[src/rtl/des3_pkg.sv]
// des3_pkg: shared state encoding and DES geometry constants for the pass sequencer.
package des3_pkg;
    typedef enum logic [1:0] {IDLE, RUN, DONE} state_t;
    localparam int DES_BLOCK_W     = 64;
    localparam int ROUNDS_PER_PASS = 6;
    localparam int KEY_W           = 48;
    localparam int KEYS_PER_BANK   = 24;
endpackage

[src/rtl/des3_pass_counter.sv]
// des3_pass_counter: 3-bit pass index with clear/enable and terminal-count flag.
module des3_pass_counter #(
    parameter int NUM_PASSES = 8
) (
    input  logic       clk,
    input  logic       rst,
    input  logic       clr,
    input  logic       en,
    output logic [2:0] q,
    output logic       tc
);
    always_ff @(posedge clk or posedge rst)
        if (rst) q <= '0;
        else if (clr) q <= '0;
        else if (en) q <= q + 3'd1;
    assign tc = q == 3'(NUM_PASSES - 1);
endmodule

[src/rtl/des3_pass_sequencer.sv]
// des3_pass_sequencer: steps one block through all passes of the unrolled 3DES core.
module des3_pass_sequencer
    import des3_pkg::*;
#(
    parameter int BLOCK_W    = 64,
    parameter int NUM_PASSES = 8
) (
    input  logic               clk,
    input  logic               rst,
    input  logic               in_valid,
    output logic               in_ready,
    input  logic [BLOCK_W-1:0] in_data,
    input  logic               keys_valid,
    output logic               key_lock,
    output logic [1:0]         count,
    output logic               bank_sel,
    output logic [BLOCK_W-1:0] dp_in,
    input  logic [BLOCK_W-1:0] dp_out,
    output logic               dp_first,
    output logic               dp_last,
    output logic               out_valid,
    input  logic               out_ready,
    output logic [BLOCK_W-1:0] out_data,
    output logic [15:0]        blocks_done
);
    state_t             state;
    logic [BLOCK_W-1:0] state_q;
    logic [2:0]         pass_idx;
    logic               tc, run, done, accept;
    assign run       = state == RUN;
    assign done      = state == DONE;
    assign in_ready  = keys_valid && (state == IDLE || (done && out_ready));
    assign accept    = in_valid && in_ready;
    assign key_lock  = state != IDLE;
    assign out_valid = done;
    assign out_data  = done ? state_q : '0;
    assign dp_in     = run ? state_q : '0;
    assign count     = run ? pass_idx[1:0] : 2'd0;
    // Single-DES configurations never leave bank 0.
    assign bank_sel  = run && NUM_PASSES == 8 && pass_idx[2];
    assign dp_first  = run && pass_idx == 3'd0;
    assign dp_last   = run && tc;
    des3_pass_counter #(.NUM_PASSES(NUM_PASSES)) u_cnt (
        .clk(clk),
        .rst(rst),
        .clr(accept || (run && tc)),
        .en (run),
        .q  (pass_idx),
        .tc (tc)
    );
    always_ff @(posedge clk or posedge rst)
        if (rst) begin
            state       <= IDLE;
            state_q     <= '0;
            blocks_done <= '0;
        end else begin
            if (accept) begin
                state   <= RUN;
                state_q <= in_data;
            end else if (run) begin
                state_q <= dp_out;
                if (tc) state <= DONE;
            end else if (done && out_ready) state <= IDLE;
            if (done && out_ready) blocks_done <= blocks_done + 16'd1;
        end
endmodule
[config.mk]
export PLATFORM = ihp-sg13g2
export DESIGN_NAME = des3_pass_sequencer
export DESIGN_NICKNAME = d
export VERILOG_FILES = /design/src/rtl/des3_pkg.sv /design/src/rtl/des3_pass_counter.sv /design/src/rtl/des3_pass_sequencer.sv
export SDC_FILE = /design/constraint.sdc
export NUM_CORES = 1
export LEC_CHECK = 0
export BUFFER_PORTS_ARGS = -buffer_cell sg13g2_buf_2
export CORE_ASPECT_RATIO = 0.8
export CORE_MARGIN = 24
export CORE_UTILIZATION = 42
export CTS_CLUSTER_SIZE = 6
export DETAILED_ROUTE_END_ITERATION = 6
export GPL_TIMING_DRIVEN = 0
export HOLD_SLACK_MARGIN = 0.02
export PLACE_DENSITY_LB_ADDON = 0.25
export SLEW_MARGIN = 10
export SYNTH_ARGS = -nofsm -noshare
export SYNTH_HDL_FRONTEND = slang
export SYNTH_HIERARCHICAL = 1
export SYNTH_SLANG_ARGS = --single-unit
[constraint.sdc]
create_clock -name clk -period 2.15 [get_ports clk]
set_input_delay 0.645 -clock clk [delete_from_list [all_inputs] [get_ports clk]]
set_output_delay 0.645 -clock clk [all_outputs]
set_load 0.02 [all_outputs]
==> results list <==
* Outcome: complete, but fails checks
* Failing checks: max-fanout violations
* Final cell count without fillers: 891
- The H-tree generated during clock tree synthesis spans 4 levels.
- In this run the standard cell core region covers 18900 um2.
- The Yosys step of the flow raised 4 warnings.
- In the final routing, the length of wire on Metal2 measures 13400 um.
* Inst Count DP: 857
- Post-DRT Antenna Nets: 0
* Placement-stage cell area: 11100 um2
* Total chip power: 0.00793 W
- Max capacitance violation total: 0
* Post-synthesis average cell area: 15.7 um2
* Count of unresolved DRC violations after routing: 0
- Metal4 global-route usage: 0%
- Using the TritonRoute via totals, the vias-per-cell ratio works out to 5.42.
- GR Overflow Total: 0
- Total nets after synthesis: 656
- The initial antenna violation count is 0.
- TritonCTS built the clock tree.
- Clock skew after layout: 7.14 ps
- Number of cells produced by synthesis: 523
- The internal portion of the total power is 0.00553 W.
- The clock drives 85 sinks.
- After clock tree synthesis, the flow added hold-fix buffers numbering 0.
* Detailed-route wire length per cell: 31.1 um
- Number of global-route vias before repair: 5182
* Combinational share of power: 36.8%
* CTS Root Cell: sg13g2_buf_8
* Clk network pwr share: 20.8%
- Die area: 35300 um2
- At the end of routability-driven placement, the weighted congestion stood at 0.627.
- In the final design database the tool counted 1015 nets.
* Vertical die dimension: 173 um
- Ports placed on the boundary: 285
* Sequential cell area: 4170 um2
- The first global-routing pass estimated 39800 um of wire.
- Entering global routing, the biggest net connects 17 pins.
- The most common cell in the synthesized netlist is sg13g2_nand2_1.
- Longest Clk Path Bufs: 2
- Global routing consumed, on the Metal3 layer, 18.0% of the routing resources.
* Type of element launching the critical path: flip-flop
* Max_slew headroom: 89.7%
- For this block, the initial DRC count from the detailed router was 226.
* Fraction of final layout cells with drive strength greater than 1: 39.5%
* Cell row count: 32
- After routing the design area is 12300 um2.
- N_diodes: 0
- The max-fanout violation count is 1.
- In the final layout, the multi-input gates occupy 3540 um2.
- Synth-to-Final Area Change: 50.6%
- Power spread over the standard cell area amounts to 644 nW/um2.
- The number of clock buffers added by TritonCTS is 17.
- Data on the critical path is required at its endpoint by 1500 ps.
* Number of buffers inserted by port buffering: 284
- After detailed routing, the Metal3 layer carries 13900 um of wire.
- Setup repair after global routing left no endpoint under its margin.
* Final-layout setup total negative slack: 0 ps
- After clock tree synthesis, the clock-pin slew on the worst setup and hold paths is 30 ps.
- Setup violations remaining at the end of the flow were counted as 0.
- Peak Freq: 487 MHz
- Of the synthesized area, sequential elements account for 50.9%.
- Die span in x: 204 um
* Vias post-DR: 4833
* Num tapcells: 0
* Distinct cell type count of the synthesized netlist: 27
- The critical path is of the reg2out type.
- Area share of the leading cell type in the synthesized netlist: 50.9%
- The layout has 976 filler cells.
- IR analysis of the VDD net gives a maximum drop of 16400 uV.
- Type of element capturing the critical path: output port
- For the pin with the worst max-slew slack, the measured transition is 259 ps.
* Critical Path AT: 1410 ps
- After legalization and detailed placement, the total HPWL measured 23000 um.
- The clock reaches the later pin of the worst-skew pair after 290 ps.
* Critical Path Fanout Max: 8
- Global routing consumed, over all layers together, 10.1% of the routing resources.
- Predominant post-synthesis flop cell: sg13g2_dfrbpq_1
- The final-report max-slew violation count was 0.
- Type of the tightest min-delay check: reg2reg
- Global routing used 22.8% of the available Metal2 tracks.
* Length of the first detailed-routing pass in iterations: 4
- The number of hold violations in the final report was 0.
- Synthesized area: 8190 um2
- Summed over all instances, the cell type with the most area after synthesis is sg13g2_dfrbpq_1.
- The routed design uses 430 um of Metal4 wire.
* Commonest cells in the netlist: sg13g2_nand2_1, sg13g2_and2_1, sg13g2_dfrbpq_1, sg13g2_a22oi_1, sg13g2_buf_2
- Leak: 511 nW
- Synthesis inferred 85 register bits.
- The initial utilization of the core area, before any placement, comes to 43.4%.
- Net switching is 30.2% of the power.
* Final routed wirelength across all metal layers: 27700 um
- The analysis attributes to net switching a power of 0.00240 W.
- Fin crit period: 2050 ps
* Synth area leaders: sg13g2_dfrbpq_1, sg13g2_and2_1, sg13g2_nand2_1, sg13g2_a22oi_1, sg13g2_xnor2_1
* Utilization after layout: 65.3%
- Busiest grt layer: Metal2
- In the finished design, the share of the clock period the worst path needs comes to 95.4%.
* Reg power frac: 42.3%
[layout by cell type, fill, tap and decap left out]
master	netlist	final
sg13g2_buf_2	18	296
sg13g2_nand2_1	135	135
sg13g2_and2_1	132	131
sg13g2_dfrbpq_1	85	84
sg13g2_a22oi_1	64	64
sg13g2_buf_1	16	54
sg13g2_inv_1	10	20
sg13g2_buf_8	2	19
sg13g2_buf_16	1	18
sg13g2_xnor2_1	12	12
sg13g2_buf_4	4	11
sg13g2_nor2_1	7	7
sg13g2_xor2_1	7	7
sg13g2_nor3_1	5	5
sg13g2_nand4_1	4	4
sg13g2_nor4_2	3	3
sg13g2_nand2b_1	3	3
sg13g2_or2_1	2	2
sg13g2_nor2b_1	3	2
sg13g2_a21o_1	2	2
sg13g2_nand3_1	2	2
sg13g2_nand3b_1	1	1
sg13g2_or3_1	1	1
sg13g2_nor2b_2	0	1
sg13g2_a21oi_1	1	1
sg13g2_or2_2	1	1
sg13g2_and2_2	0	1
sg13g2_inv_2	0	1
sg13g2_o21ai_1	1	1
sg13g2_dfrbpq_2	0	1
sg13g2_and3_1	1	1
[flip-flops by register name, summed over array words and instances, names as in the netlist]
register	cells
state_q	64
state	2
blocks_done	16
u_cnt/q	3
[worst max-delay path, stage by stage, from the launching register on]
cell and delay [ps]:
sg13g2_dfrbpq_2 200, sg13g2_buf_16 70, sg13g2_buf_4 100, sg13g2_nor2b_2 120
sg13g2_buf_8 90, sg13g2_buf_1 90, sg13g2_buf_1 190, sg13g2_and2_1 150
sg13g2_buf_2 100
[layout make-up]
type / count / share of cell area (%)
timing repair buffer: 340 / 26.4
multi-input combinational: 387 / 28.7
buffer: 41 / 3.99
sequential: 85 / 33.8
clock buffer: 17 / 6.08
inverter: 10 / 0.456
clock inverter: 11 / 0.486
[metrics by stage]
stage	worst slack, ps	hold WS, ps
finish	98.2	281
global route	7.67	295
CTS	0.0692	284
detailed placement	-162	271
global placement	198	268
floorplan	583	306
[final timing paths]
| check | startpoint | end | slack, ps | cells past startpoint |
|---|---|---|---|---|
| setup / recovery | state[0]$_DFFE_PP0P_ | dp_in[0] | 100 | 8 |
| hold / removal | blocks_done[15]$_DFFE_PP0P_ | blocks_done[15]$_DFFE_PP0P_ | 280 | 1 |
| setup reg to reg | state[0]$_DFFE_PP0P_ | state_q[60]$_DFFE_PP0P_ | 590 | 9 |
| hold reg to reg | blocks_done[15]$_DFFE_PP0P_ | blocks_done[15]$_DFFE_PP0P_ | 280 | 1 |
| max in group asynchronous | rst | blocks_done[12]$_DFFE_PP0P_ | 810 | 5 |
| min in group asynchronous | rst | u_cnt/q[0]$_DFFE_PP0P_ | 620 | 2 |
[power by group through the flow]
stage          logic [W]  clock network, W  registers, W
2_1_floorplan    0.00157                 0       0.00327
4_1_cts          0.00275           0.00167       0.00335
6_report         0.00292           0.00165       0.00336
3_5_place_dp     0.00264                 0       0.00336
3_3_place_gp     0.00243                 0       0.00335
5_1_grt          0.00318           0.00174       0.00342
[cells by family (layout without fill, tap and decap cells)]
kind of cell	Yosys count	in the layout	share of synthesized area (%)
buf+inv	51	419	5.92
flops	85	85	50.9
compound gates	68	68	9.02
xor+xnor	19	19	3.37
simple gates	300	300	30.8
[per-layer routing]
metal / up-vias / share of wire [%]
Metal5: - / 0
Metal4: 0 / 1.6
Metal3: 72 / 50
Metal2: 2256 / 48
Metal1: 2505 / -
[repair_timing]
| item | CTS | global route |
|---|---|---|
| setup buffers | 0 | 5 |
| cloned | 0 | 0 |
| setup endpoints to repair | 111 | 86 |
| gates resized for setup | 29 | 27 |
| endpoints found under the hold margin | 0 | 0 |
No activity file was read; power rests on OpenSTA's default activity.
